### src/rtl/wb_pkg.sv
// Shared types and constants for the writeback queue.
// Entry layout and producer port indices.
package wb_pkg;

  localparam int WB_SIZE    = 32;
  localparam int WB_REG_NUM = 8;
  localparam int WB_RW      = $clog2(WB_REG_NUM);

  localparam logic ALU_PORT  = 1'b0;
  localparam logic LOAD_PORT = 1'b1;

  typedef struct packed {
    logic [WB_RW-1:0]   rd;
    logic [WB_SIZE-1:0] data;
  } wb_entry_t;

endpackage

### src/rtl/wb_fifo.sv
// Circular buffer of pending writebacks.
// Exposes every slot plus a valid mask for hazard compares.
module wb_fifo
  import wb_pkg::*;
#(
  parameter  int DEPTH = 4,
  localparam int AW    = $clog2(DEPTH),
  localparam int CW    = $clog2(DEPTH + 1)
) (
  input  logic                  clk,
  input  logic                  i_rst_n,
  input  logic                  i_push,
  input  wb_entry_t             i_entry,
  input  logic                  i_pop,
  output wb_entry_t             o_head,
  output wb_entry_t [DEPTH-1:0] o_mem,
  output logic [DEPTH-1:0]      o_valid,
  output logic [CW-1:0]         o_count
);

  wb_entry_t [DEPTH-1:0] r_mem;
  logic [AW-1:0]         r_head;
  logic [AW-1:0]         r_tail;
  logic [CW-1:0]         r_count;
  logic [AW-1:0]         w_off [DEPTH];

  always_ff @(posedge clk) begin
    if (!i_rst_n) begin
      r_head  <= '0;
      r_tail  <= '0;
      r_count <= '0;
    end else begin
      if (i_push) begin
        r_mem[r_tail] <= i_entry;
        r_tail        <= r_tail + 1'b1;
      end
      if (i_pop) begin
        r_head <= r_head + 1'b1;
      end
      unique case ({i_push, i_pop})
        2'b10:   r_count <= r_count + 1'b1;
        2'b01:   r_count <= r_count - 1'b1;
        default: r_count <= r_count;
      endcase
    end
  end

  // A slot is live when its distance from head is below occupancy.
  always_comb begin
    for (int k = 0; k < DEPTH; k++) begin
      w_off[k]   = AW'(k) - r_head;
      o_valid[k] = CW'(w_off[k]) < r_count;
    end
  end

  assign o_head  = r_mem[r_head];
  assign o_mem   = r_mem;
  assign o_count = r_count;

endmodule

### src/rtl/wb_queue.sv
// Round-robin writeback queue feeding one register-file write port.
// Also flags pending writes per decode read port.
module wb_queue
  import wb_pkg::*;
#(
  parameter  int SIZE       = WB_SIZE,
  parameter  int REG_NUM    = WB_REG_NUM,
  parameter  int DEPTH      = 4,
  parameter  int READ_PORTS = 2,
  localparam int RW         = $clog2(REG_NUM),
  localparam int CW         = $clog2(DEPTH + 1)
) (
  input  logic                           clk,
  input  logic                           rst_n,
  input  logic [1:0]                     in_valid,
  output logic [1:0]                     in_ready,
  input  logic [1:0][RW-1:0]             in_reg,
  input  logic [1:0][SIZE-1:0]           in_data,
  input  logic                           wb_stall,
  output logic                           RegWrite,
  output logic [RW-1:0]                  write_reg,
  output logic [SIZE-1:0]                write_data,
  input  logic [READ_PORTS-1:0][RW-1:0]  query_reg,
  output logic [READ_PORTS-1:0]          query_pending,
  output logic [CW-1:0]                  count
);

  logic                  r_rr;
  logic                  r_we;
  logic [RW-1:0]         r_wreg;
  logic [SIZE-1:0]       r_wdata;

  logic                  w_gvld;
  logic                  w_gsel;
  logic                  w_space;
  logic                  w_push;
  logic                  w_pop;
  wb_entry_t             w_entry;
  wb_entry_t             w_head;
  wb_entry_t [DEPTH-1:0] w_mem;
  logic [DEPTH-1:0]      w_valid;
  logic [CW-1:0]         w_count;

  always_comb begin
    w_gvld = 1'b1;
    w_gsel = r_rr;
    unique case (in_valid)
      2'b01:   w_gsel = ALU_PORT;
      2'b10:   w_gsel = LOAD_PORT;
      2'b11:   w_gsel = r_rr;
      default: w_gvld = 1'b0;
    endcase
  end

  // When full, a push is still legal if a pop frees a slot on the same edge.
  assign w_space = (w_count != CW'(DEPTH)) || !wb_stall;

  always_comb begin
    in_ready = '0;
    if (rst_n && w_gvld && w_space) begin
      in_ready[w_gsel] = 1'b1;
    end
  end

  assign w_push       = |in_ready;
  assign w_pop        = rst_n && (w_count != '0) && !wb_stall;
  assign w_entry.rd   = in_reg[w_gsel];
  assign w_entry.data = in_data[w_gsel];

  wb_fifo #(
    .DEPTH (DEPTH)
  ) u_fifo (
    .clk     (clk),
    .i_rst_n (rst_n),
    .i_push  (w_push),
    .i_entry (w_entry),
    .i_pop   (w_pop),
    .o_head  (w_head),
    .o_mem   (w_mem),
    .o_valid (w_valid),
    .o_count (w_count)
  );

  always_ff @(posedge clk) begin
    if (!rst_n) begin
      r_rr <= 1'b0;
    end else if (w_push) begin
      r_rr <= ~w_gsel;
    end
  end

  always_ff @(posedge clk) begin
    if (!rst_n) begin
      r_we    <= 1'b0;
      r_wreg  <= '0;
      r_wdata <= '0;
    end else if (w_pop) begin
      r_we    <= 1'b1;
      r_wreg  <= w_head.rd;
      r_wdata <= w_head.data;
    end else begin
      r_we    <= 1'b0;
    end
  end

  // Stored state only: same-cycle producers are not visible here.
  always_comb begin
    query_pending = '0;
    for (int j = 0; j < READ_PORTS; j++) begin
      if (r_we && (r_wreg == query_reg[j])) begin
        query_pending[j] = 1'b1;
      end
      for (int k = 0; k < DEPTH; k++) begin
        if (w_valid[k] && (w_mem[k].rd == query_reg[j])) begin
          query_pending[j] = 1'b1;
        end
      end
    end
  end

  assign RegWrite   = r_we;
  assign write_reg  = r_wreg;
  assign write_data = r_wdata;
  assign count      = w_count;

endmodule

### config.mk
export PLATFORM = asap7
export DESIGN_NAME = wb_queue
export DESIGN_NICKNAME = d
export VERILOG_FILES = /design/src/rtl/wb_pkg.sv /design/src/rtl/wb_fifo.sv /design/src/rtl/wb_queue.sv
export SDC_FILE = /design/constraint.sdc
export NUM_CORES = 1
export LEC_CHECK = 0
export BUFFER_PORTS_ARGS = -buffer_cell BUFx3_ASAP7_75t_R
export CAP_MARGIN = 25
export CORE_MARGIN = 1.2
export CORE_UTILIZATION = 64
export CORNER = BC
export CTS_CLUSTER_SIZE = 25
export DETAILED_ROUTE_END_ITERATION = 6
export GPL_TIMING_DRIVEN = 0
export HOLD_SLACK_MARGIN = 5.0
export PLACE_DENSITY = 0.88
export RECOVER_POWER = 25
export SETUP_SLACK_MARGIN = 20.0
export SYNTH_ARGS = -nofsm -noshare
export SYNTH_HDL_FRONTEND = slang
export SYNTH_HIERARCHICAL = 1
export SYNTH_MINIMUM_KEEP_SIZE = 0
export SYNTH_SLANG_ARGS = --single-unit
### constraint.sdc
# times in ps, capacitances in fF
create_clock -name clk -period 350 [get_ports clk]
set_input_delay 87.5 -clock clk [delete_from_list [all_inputs] [get_ports clk]]
set_output_delay 87.5 -clock clk [all_outputs]
set_load 0.5 [all_outputs]
After elaboration in Yosys (flattened, before gate mapping)
Cells that the tools add are included.

Bits in read-only memories: 0. Bits in latches: 0. Flip-flop bits (word level): 184. Output and inout port bits: 43. Memory bits (writable): 0. Memories: 0.

$mul: 0. $add $sub $neg: 8. Shift-type cells: 0. Mux-type cells: 26. Equality and inequality tests: 16. Reduce and logical (&&, ||, !) cells: 23. $lt $le $gt $ge: 9. Bitwise logic cells: 1. Divide/modulo/power cells: 0.

Operator list (number): 140-bit bitwise mux (1); 35-bit binary-select mux with 2-bit select (1); 35-bit demux with 2-bit select (1); 35-bit 2-to-1 mux (2); 32-bit 2-to-1 mux (2); 3-bit == test (10); 1-bit logical AND (16); 1-bit 2-to-1 mux (13); 2-bit by 3-bit less-than comparator with 1-bit output (4); 2-bit == test (second input constant) (3); 2-bit by 3-bit less-than comparator with 1-bit output (second input constant) (2); 3-bit 2-to-1 mux (2); 3-bit case mux with 2 select lines (1); 2-bit by 1-bit adder with 2-bit output (second input constant) (2); 2-bit by 1-bit == test with 1-bit output (second input constant) (2); 1-bit by 2-bit subtractor with 2-bit output (first input constant) (2); 2-bit subtractor (first input constant) (2); 3-bit by 1-bit adder with 3-bit output (second input constant) (1); 3-bit inequality test (second input constant) (1); 3-bit nonzero test (1); 3-bit OR reduction (1); 3-bit by 1-bit subtractor with 3-bit output (second input constant) (1); 2-bit by 1-bit >= comparator with 1-bit output (second input constant) (1); 1-bit by 2-bit less-than comparator with 1-bit output (second input constant) (1); other kinds (10) (10).

Depth between registers and ports, before layout
Gate-level depths: netlist of run 1.

Depth after elaboration: 10. Depth in mapped cells: 12. Depth with buffers taken out: 8.

Cells and area by module
The synthesis of run 1 kept the hierarchy.

By module, submodules not included: wb_fifo (times used 1, cells each 854, area each 102.366 um^2, seq. area each 42.865 um^2); wb_queue (times used 1, cells each 296, area each 35.269 um^2, seq. area each 10.789 um^2).

Least setup slack after synthesis of run 1
No wires, ideal clock.

Kind: input port to output port. Start point: input port query_reg[5] (netlist bit). End point: output port query_pending[1]. Data arrival time: 178.6 ps. Setup slack: 83.9 ps. Stages on the path: 5. Cell sequence: BUFx3 > XNOR2x2 > AND4x1 > OR3x1 > OR3x1.

Longest elaborated chain between the ends: 7.

RTL lines: from (decl) (line wb_queue.sv:23) `input logic [READ_PORTS-1:0][RW-1:0] query_reg,`; 3-bit == test (line wb_queue.sv:110) `if (r_we && (r_wreg == query_reg[j])) begin`; 1-bit logical AND (line wb_queue.sv:110); 1-bit 2-to-1 mux (line wb_queue.sv:110); 1-bit 2-to-1 mux (3 in series) (line wb_queue.sv:114) `if (w_valid[k] && (w_mem[k].rd == query_reg[j])) begin`; 1-bit 2-to-1 mux * (line wb_queue.sv:114); to (decl) (line wb_queue.sv:24) `output logic [READ_PORTS-1:0] query_pending,`.

Every way passes the cells marked *; elsewhere a longest branch is shown, timed or not.

Final worst setup path of run 1
Start point: register u_fifo.r_head[0]. End point: output port query_pending[1].

Longest elaborated chain between the ends: 7.

RTL lines: from (decl) (line wb_fifo.sv:22) `logic [AW-1:0] r_head;`; from (signal assigned) (line wb_fifo.sv:38) `r_head <= r_head + 1'b1;`; 1-bit by 2-bit subtractor with 2-bit output (line wb_fifo.sv:51) `w_off[k] = AW'(k) - r_head;`; 2-bit by 3-bit less-than comparator with 1-bit output (line wb_fifo.sv:52) `o_valid[k] = CW'(w_off[k]) < r_count;`; net w_valid[0] (line wb_queue.sv:41) `logic [DEPTH-1:0] w_valid;`; 1-bit logical AND (line wb_queue.sv:114); 1-bit 2-to-1 mux (4 in series) (line wb_queue.sv:114).

The timed path passes the listed nets, and every way through them passes these cells.

==> impl_metrics.json, run 1 <==
{
  "hold_violations": 0,
  "dieArea_um2": 286.2,
  "cpMostUsedCell": "BUFx3",
  "cts_inserted_buffers": 17,
  "fin_skew_ps": 4.393,
  "grt_max_degree": 17,
  "clock-sinks": 184,
  "synth_fp_nets": 1168,
  "fin_tns_setup_ps": 0,
  "placed_cells": 1313,
  "startpoint_type": "register",
  "routed-wl-m4_um": 297,
  "hp-class": "register to register",
  "grt_pass1_vias": 8974,
  "irDropWorstVdd_mv": 6.824,
  "tritoncts": "built",
  "coreArea_um2": 207.1,
  "syn-instance-count": 1087,
  "worstMarginPinSlew_ps": 62.56,
  "initial_core_util_pct": 65.13,
  "register_area_um2": 53.65,
  "critPathKind": "register to output port",
  "cp_max_fo": 5,
  "hold_buffers": 0,
  "htree_levels": 4,
  "routedLengthm2_mm": 1.029,
  "nFillCells": 1041,
  "period_needed_ps": 323.9,
  "worst_slack_ps": 26.05,
  "drt_wl_total_mm": 2.760,
  "syn_to_final_growth_pct": 15.20,
  "rrSetupSlack_ps": 29,
  "yosys_warnings": 33,
  "path_delay_family": "buffers and inverters",
  "cap_violations": 0,
  "max_slew_margin_pct": 80.45,
  "final-instance-count-excl-fill": 1351,
  "crit_chain": "BUFx6f -> INVx2 -> AO22x1 -> AO21x1 -> NAND2x1 -> BUFx3 -> AND4x1 -> OR3x1 -> BUFx3",
  "status": "finished, final reports clean",
  "place_congestion": 0.5570,
  "routed_via_density": 6.985,
  "core.rowCount": 53,
  "hpwl_mm": 1.997,
  "ctsLongestPathBuffers": 2,
  "largest_register_ffs": 140,
  "cp_num_buf_inv": 4,
  "grtUsageTotal_pct": 11.70,
  "slew_viol_final": 0,
  "port_buffers": 120,
  "critPathArrivalTime_ps": 236,
  "p_per_area_mw_per_mm2": 20780,
  "grt_pass1_wl_mm": 4.268,
  "antenna_cells": 0,
  "grt-ovfl-total": 0,
  "finalSetupViolCount": 0,
  "multi_input_area_um2": 66.05,
  "critPathCaptureType": "output port",
  "clock-root-buffer": "BUFx4",
  "worst_path_max_delay_cell": "DFFHQNx1",
  "layout-drive-gt1-share_pct": 36.47,
  "p_leak_nw": 106.7,
  "antenna_left": 0,
  "die_w_um": 16.92,
  "max_freq_mhz": 3087,
  "clk_latency_ps": 64,
  "netlist_area_um2": 134.9,
  "syn_area_per_cell_um2": 0.1241,
  "power_mw": 3.228,
  "worstPathRequired_ps": 263,
  "die_y_um": 16.92,
  "drc": 0,
  "clkTransAtPathRegs_ps": 13,
  "drtIter0Drc": 151,
  "wl_per_cell_um": 2.043,
  "ios": 124,
  "via_count": 9437,
  "critical-path-max-stage-delay_ps": 46,
  "drt_pass1_iterations": 4,
  "fin_crit_sh_pct": 92.56,
  "nets": 1313,
  "wl_m3_mm": 1.344,
  "pre_cts_slack_ps": 53.36,
  "rsz0062_at_grt": "yes"
}
cell usage in the layout (no fill, tap or decap), types with 2 or more instances in the layout:
cell type     instances
BUFx6f               12
CKINVDCx5p33          2
NAND2x1              42
BUFx2                60
AO21x1              196
AND2x2               41
BUFx12f              12
BUFx10               16
XOR2x2                6
OR2x2                 3
XNOR2x2              29
NOR2x1              176
INVx1               128
MAJx2                 4
AND4x1               15
OA211x2              35
BUFx24                3
BUFx4f                4
BUFx3               124
INVx3                 3
OA21x2                4
AO21x2               89
AND3x1               37
DFFHQNx1            184
OR3x1                 8
worst min-delay path: stages, from the launching register on:
cell and delay (ps):
DFFHQNx1 39, NOR2x1 10, AO21x1 13
where the power goes:
part / leakage [nW] / switching [mW] / internal, mW
Sequential: 27.7 / 0.193 / 1.24
Clock: 5.61 / 0.318 / 0.434
Combinational: 73.3 / 0.414 / 0.626
Total: 107 / 0.925 / 2.30
worst paths after layout:
check                          from  depth (start not counted)           endpoint
hold / removal      u_fifo/o_mem[1]                          2    u_fifo/o_mem[1]
setup / recovery   u_fifo/r_head[0]                          9   query_pending[1]
setup reg to reg  u_fifo/o_count[1]                         12  u_fifo/o_count[1]
hold reg to reg     u_fifo/o_mem[1]                          2    u_fifo/o_mem[1]
cell type report:
type	instances	share of cell area [%]
clock inverters	8	0.9196
well taps	106	1.989
repair buffers	126	6.934
flip-flops and latches	184	34.53
clock buffers	24	3.331
multi-input cells	691	42.51
plain buffers	83	6.146
inverters	129	3.641
through the flow:
| step | area (um^2) | util, % | hold WS [ps] |
|---|---|---|---|
| floorplan | 134.9 | - | 46.84 |
| global placement | 148.5 | 71.69 | 48.21 |
| detailed placement | 148.5 | 71.69 | 48.84 |
| CTS | 155.8 | 75.24 | 49.49 |
| global route | 155.4 | 75.03 | 50.05 |
| finish | 155.4 | 75.03 | 49.15 |
routing by layer:
metal | share of wire, % | global-route usage [%]
M6 | 0 | 0
M3 | 49 | 24.23
M5 | 3.2 | 3.041
M7 | 0 | 0
M4 | 11 | 3.548
M2 | 37 | 26.02
what timing repair did:
| action | CTS | global route |
|---|---|---|
| setup endpoints to repair | 2 | 2 |
| setup buffers | 5 | 1 |
| endpoints found under the hold margin | 0 | 0 |
| pin swaps | 2 | 10 |
| cloned | 0 | 0 |
| resized for setup | 7 | 4 |
No activity file was read; power rests on OpenSTA's default activity.
==> run 2: changes to the inputs <==
BUFFER_PORTS_ARGS = not set   (was -buffer_cell BUFx3_ASAP7_75t_R)
CORE_UTILIZATION = 65   (was 64)
DONT_BUFFER_PORTS = 1   (was not set)
GPL_ROUTABILITY_DRIVEN = 0   (was not set)
PLACE_DENSITY = 0.84   (was 0.88)
==> run 2 against run 1 <==
  * Global-route usage is 0.24 points lower
  * Sequential cell count stayed put
  * Critical path depth is 1 lower
  * Register-to-register slack worse by 2 ps
  * Largest cell class unchanged
  * Sequential share of layout area is 3.1 points higher
  * Die area is 1.3% lower
  * Critical endpoint unchanged
  * Non-clock buffer count is 126 lower
  * Cell area is 8.3% lower
  * Clock power is 16% lower
  * Largest power group unchanged
  * Highest routed layer unchanged
  * Clock skew is 1.3 ps lower
  * Count of clock-buffer cells in the layout is 2 lower
==> impl_metrics.json, run 2 (synthesis results as in run 1) <==
{
  "clock-sinks": 184,
  "drt_wl_total_mm": 2.667,
  "clock-root-buffer": "BUFx4",
  "rrSetupSlack_ps": 27,
  "cts_inserted_buffers": 17,
  "final_common_cell": "AO21x1",
  "status": "finished, final reports clean",
  "p_per_area_mw_per_mm2": 21250,
  "die_w_um": 16.81,
  "crit_chain": "BUFx4f -> BUFx6f -> NOR2x1 -> AO221x1 -> NAND2x1 -> AND4x1 -> OR3x1 -> OR3x1",
  "final_cell_mix": "196 x AO21x1, 184 x DFFHQNx1, 176 x NOR2x1, 129 x INVx1, 89 x AO21x2",
  "nFillCells": 1117,
  "finalSetupViolCount": 0,
  "antenna_left": 0,
  "via_count": 8823,
  "drt_pass1_iterations": 4,
  "critPathArrivalTime_ps": 239,
  "grtUsageTotal_pct": 11.47,
  "worstPathRequired_ps": 263,
  "antenna_cells": 0,
  "ctsLongestPathBuffers": 2,
  "routed_via_density": 7.238,
  "fin_crit_sh_pct": 93.26,
  "p_leak_nw": 95.86,
  "grt_pass1_wl_mm": 4.132,
  "startpoint_type": "register",
  "wl_per_cell_um": 2.188,
  "ios": 124,
  "register_area_um2": 53.65,
  "hold_buffers": 0,
  "nets": 1187,
  "cp_num_buf_inv": 2,
  "drc": 0,
  "grt_max_degree": 17,
  "grt_pass1_vias": 8224,
  "path_delay_family": "simple AND/OR/NAND/NOR gates",
  "syn_to_final_growth_pct": 5.632,
  "tritoncts": "built",
  "cpMostUsedCell": "OR3x1",
  "multi_input_area_um2": 66.05,
  "hold_violations": 0,
  "period_needed_ps": 326.4,
  "routed-wl-m4_um": 301,
  "initial_core_util_pct": 67.13,
  "fin_tns_setup_ps": 0,
  "hp-class": "primary input to register",
  "layout-drive-gt1-share_pct": 28.97,
  "slew_viol_final": 0,
  "critPathKind": "register to output port",
  "critical-path-max-stage-delay_ps": 41,
  "critPathCaptureType": "output port",
  "irDropWorstVdd_mv": 5.719,
  "placed_cells": 1191,
  "drtIter0Drc": 123,
  "wl_m3_mm": 1.253,
  "final-instance-count-excl-fill": 1219,
  "worst_path_max_delay_cell": "DFFHQNx1",
  "routedLengthm2_mm": 1.021,
  "cap_violations": 0,
  "core.rowCount": 52,
  "worstMarginPinSlew_ps": 73.29,
  "rsz0062_at_grt": "yes",
  "port_buffers": 0,
  "fin_skew_ps": 3.127,
  "clkTransAtPathRegs_ps": 12,
  "htree_levels": 4,
  "max_freq_mhz": 3064,
  "clk_latency_ps": 62,
  "largest_register_ffs": 140,
  "die_y_um": 16.81,
  "dieArea_um2": 282.4,
  "cp_max_fo": 10,
  "coreArea_um2": 200.9,
  "hpwl_mm": 1.947,
  "max_slew_margin_pct": 77.10,
  "grt-ovfl-total": 0,
  "postCtsSetupBuffers": 0
}
## run 2: cell count changes in the layout (fill, tap and decap cells not counted), moves of 2 or more
cell / previous run / this run
BUFx24: 3 / 1
BUFx3: 124 / 15
CKINVDCx5p33: 2 / 0
BUFx2: 60 / 42
BUFx4f: 4 / 8
## run 2: per-stage QoR
step                      hold slack [ps]  area, um^2  setup slack, ps  utilization, %  power, mW
final                               37.74       142.5            23.60           70.91      3.028
after global routing                35.26       142.5            15.92           70.91      3.112
after CTS                           35.86       142.7            21.82           71.01      3.032
after detailed placement            48.43       137.9            71.79           68.64      2.419
after global placement              48.16       137.9            73.31           68.64      2.406
after floorplan                     46.84       134.9            83.94               -      2.329
## run 2: worst paths after layout
check                                       start           endpoint  cells after the start
worst max-delay path             u_fifo/r_head[0]   query_pending[1]                      8
worst min-delay path                        rst_n   u_fifo/r_tail[1]                      2
worst max register to register  u_fifo/o_count[1]  u_fifo/o_count[2]                     12
worst min register to register   u_fifo/o_mem[76]   u_fifo/o_mem[76]                      2
## run 2: repair_timing
item | CTS | global route
resized for setup | 1 | 3
setup endpoints to repair | 1 | 2
cloned | 0 | 0
## run 2: cell type report
| cell class | instances | area share, % |
|---|---|---|
| Tap cell | 104 | 2.129 |
| Sequential cell | 184 | 37.66 |
| Clock inverter | 6 | 0.3479 |
| Clock buffer | 22 | 2.968 |
| Multi-Input combinational cell | 691 | 46.36 |
| Buffer | 83 | 6.580 |
| Inverter | 129 | 3.960 |
## run 2: metal layers
metal | share of wire (%) | global-route usage, % | up-vias
M7 | 0 | 0 | -
M6 | 0 | 0 | 0
M5 | 3.4 | 2.975 | 0
M4 | 11 | 3.576 | 90
M3 | 47 | 22.78 | 585
M2 | 38 | 26.57 | 4607
M1 | - | - | 3541
## run 2: report_power, final
group | internal, mW | switching, mW | leakage, nW | total, mW
clock network | 0.342 | 0.289 | 4.33 | 0.631
logic | 0.566 | 0.396 | 63.8 | 0.963
registers | 1.24 | 0.191 | 27.7 | 1.43
==> run 3: changes to the inputs <==
GPL_ROUTABILITY_DRIVEN = not set   (was 0)
clock period = 390 ps   (was 350 ps; I/O delays follow)
==> run 3 against run 2 <==
  * Sequential share of layout area is 0.058 points higher
  * Global-route usage hardly changed
  * Register-to-register slack better by 34 ps
  * Die area stayed put
  * Sequential cell count stayed put
  * Clock skew hardly changed
  * Non-clock buffer count stayed put
  * Largest power group unchanged
==> impl_metrics.json, run 3 (synthesis results as in run 1) <==
{
  "postCtsSetupBuffers": 0,
  "drc": 0,
  "hpwl_mm": 1.947,
  "drt_pass1_iterations": 6,
  "startpoint_type": "register",
  "clock-sinks": 184,
  "p_leak_nw": 95.47,
  "worstMarginPinSlew_ps": 65.44,
  "hp-class": "primary input to register",
  "nets": 1187,
  "critPathCaptureType": "output port",
  "clk_latency_ps": 63,
  "hold_slack_ps": 47.61,
  "fin_tns_setup_ps": 0,
  "core.rowCount": 52,
  "worst_slack_ps": 47.32,
  "die_w_um": 16.81,
  "htree_levels": 4,
  "ctsLongestPathBuffers": 2,
  "drt_wl_total_mm": 2.660,
  "tritoncts": "built",
  "rsz0062_at_grt": "no",
  "utilization_pct": 70.81,
  "clock-root-buffer": "BUFx4",
  "max_freq_mhz": 2918,
  "grt_pass1_vias": 8223,
  "largest_register_ffs": 140,
  "placed_cells": 1191,
  "coreArea_um2": 200.9,
  "fin_crit_sh_pct": 87.87,
  "hold_buffers": 0,
  "drtIter0Drc": 144,
  "critPathKind": "register to output port",
  "status": "finished, final reports clean",
  "pre_cts_slack_ps": 99.47,
  "hold_violations": 0,
  "place_congestion": 0.5543,
  "slew_viol_final": 0,
  "grt-ovfl-total": 0,
  "antenna_cells": 0,
  "wl_per_cell_um": 2.182,
  "period_needed_ps": 342.7,
  "via_count": 8811,
  "ios": 124,
  "finalSetupViolCount": 0,
  "cp_max_fo": 10,
  "max_slew_margin_pct": 79.55,
  "final-instance-count-excl-fill": 1219,
  "clkTransAtPathRegs_ps": 12,
  "irDropWorstVdd_mv": 5.144,
  "port_buffers": 0,
  "power_mw": 2.716,
  "syn_to_final_growth_pct": 5.469,
  "dieArea_um2": 282.4,
  "cts_resized": 0,
  "critPathArrivalTime_ps": 245,
  "cts_inserted_buffers": 17,
  "place_area_um2": 137.9,
  "antenna_left": 0,
  "die_y_um": 16.81,
  "initial_core_util_pct": 67.13,
  "final_common_cell": "AO21x1",
  "grt_pass1_wl_mm": 4.130,
  "p_per_area_mw_per_mm2": 19090,
  "layout-drive-gt1-share_pct": 28.97,
  "design_area_um2": 142.3,
  "fin_skew_ps": 3.128,
  "worstPathRequired_ps": 293,
  "grt_max_degree": 17,
  "routed_via_density": 7.228,
  "grtUsageTotal_pct": 11.46,
  "final_cell_mix": "196 x AO21x1, 184 x DFFHQNx1, 176 x NOR2x1, 129 x INVx1, 89 x AO21x2",
  "cap_violations": 0
}
[run 3: cell type report]
class | instances | area, um^2
Buffer | 83 | 9.156
Tap cell | 104 | 3.033
Clock inverter | 6 | 0.4957
Clock buffer | 22 | 4.228
Multi-Input combinational cell | 691 | 66.05
Sequential cell | 184 | 53.65
Inverter | 129 | 5.642
Fill cell | 1122 | 58.66
[run 3: critical path: stages (launching register included)]
cell and delay [ps]:
DFFHQNx1 39, BUFx3 21, BUFx3 27, NOR2x1 10, AO221x1 24, NAND2x1 11
AND4x1 23, OR3x1 13, OR3x1 12
[run 3: worst paths after layout]
check	to	startpoint	depth (start not counted)	slack [ps]
max	query_pending[1]	u_fifo/r_head[0]	8	47
min	u_fifo/r_tail[1]	rst_n	2	48
max reg2reg	u_fifo/o_count[2]	u_fifo/o_count[1]	12	60
min reg2reg	u_fifo/o_mem[76]	u_fifo/o_mem[76]	2	49
[run 3: per-layer routing]
metal,vias to the layer above,track usage [%],wire length (um)
M2,4591,26.57,1015
M5,0,2.975,91
M7,-,0,0
M3,587,22.76,1250
M1,3541,-,-
M6,0,0,0
M4,92,3.576,303
[run 3: where the power goes]
group | switching [mW] | internal (mW)
Clock | 0.260 | 0.307
Sequential | 0.172 | 1.12
Combinational | 0.355 | 0.506
Total | 0.786 | 1.93
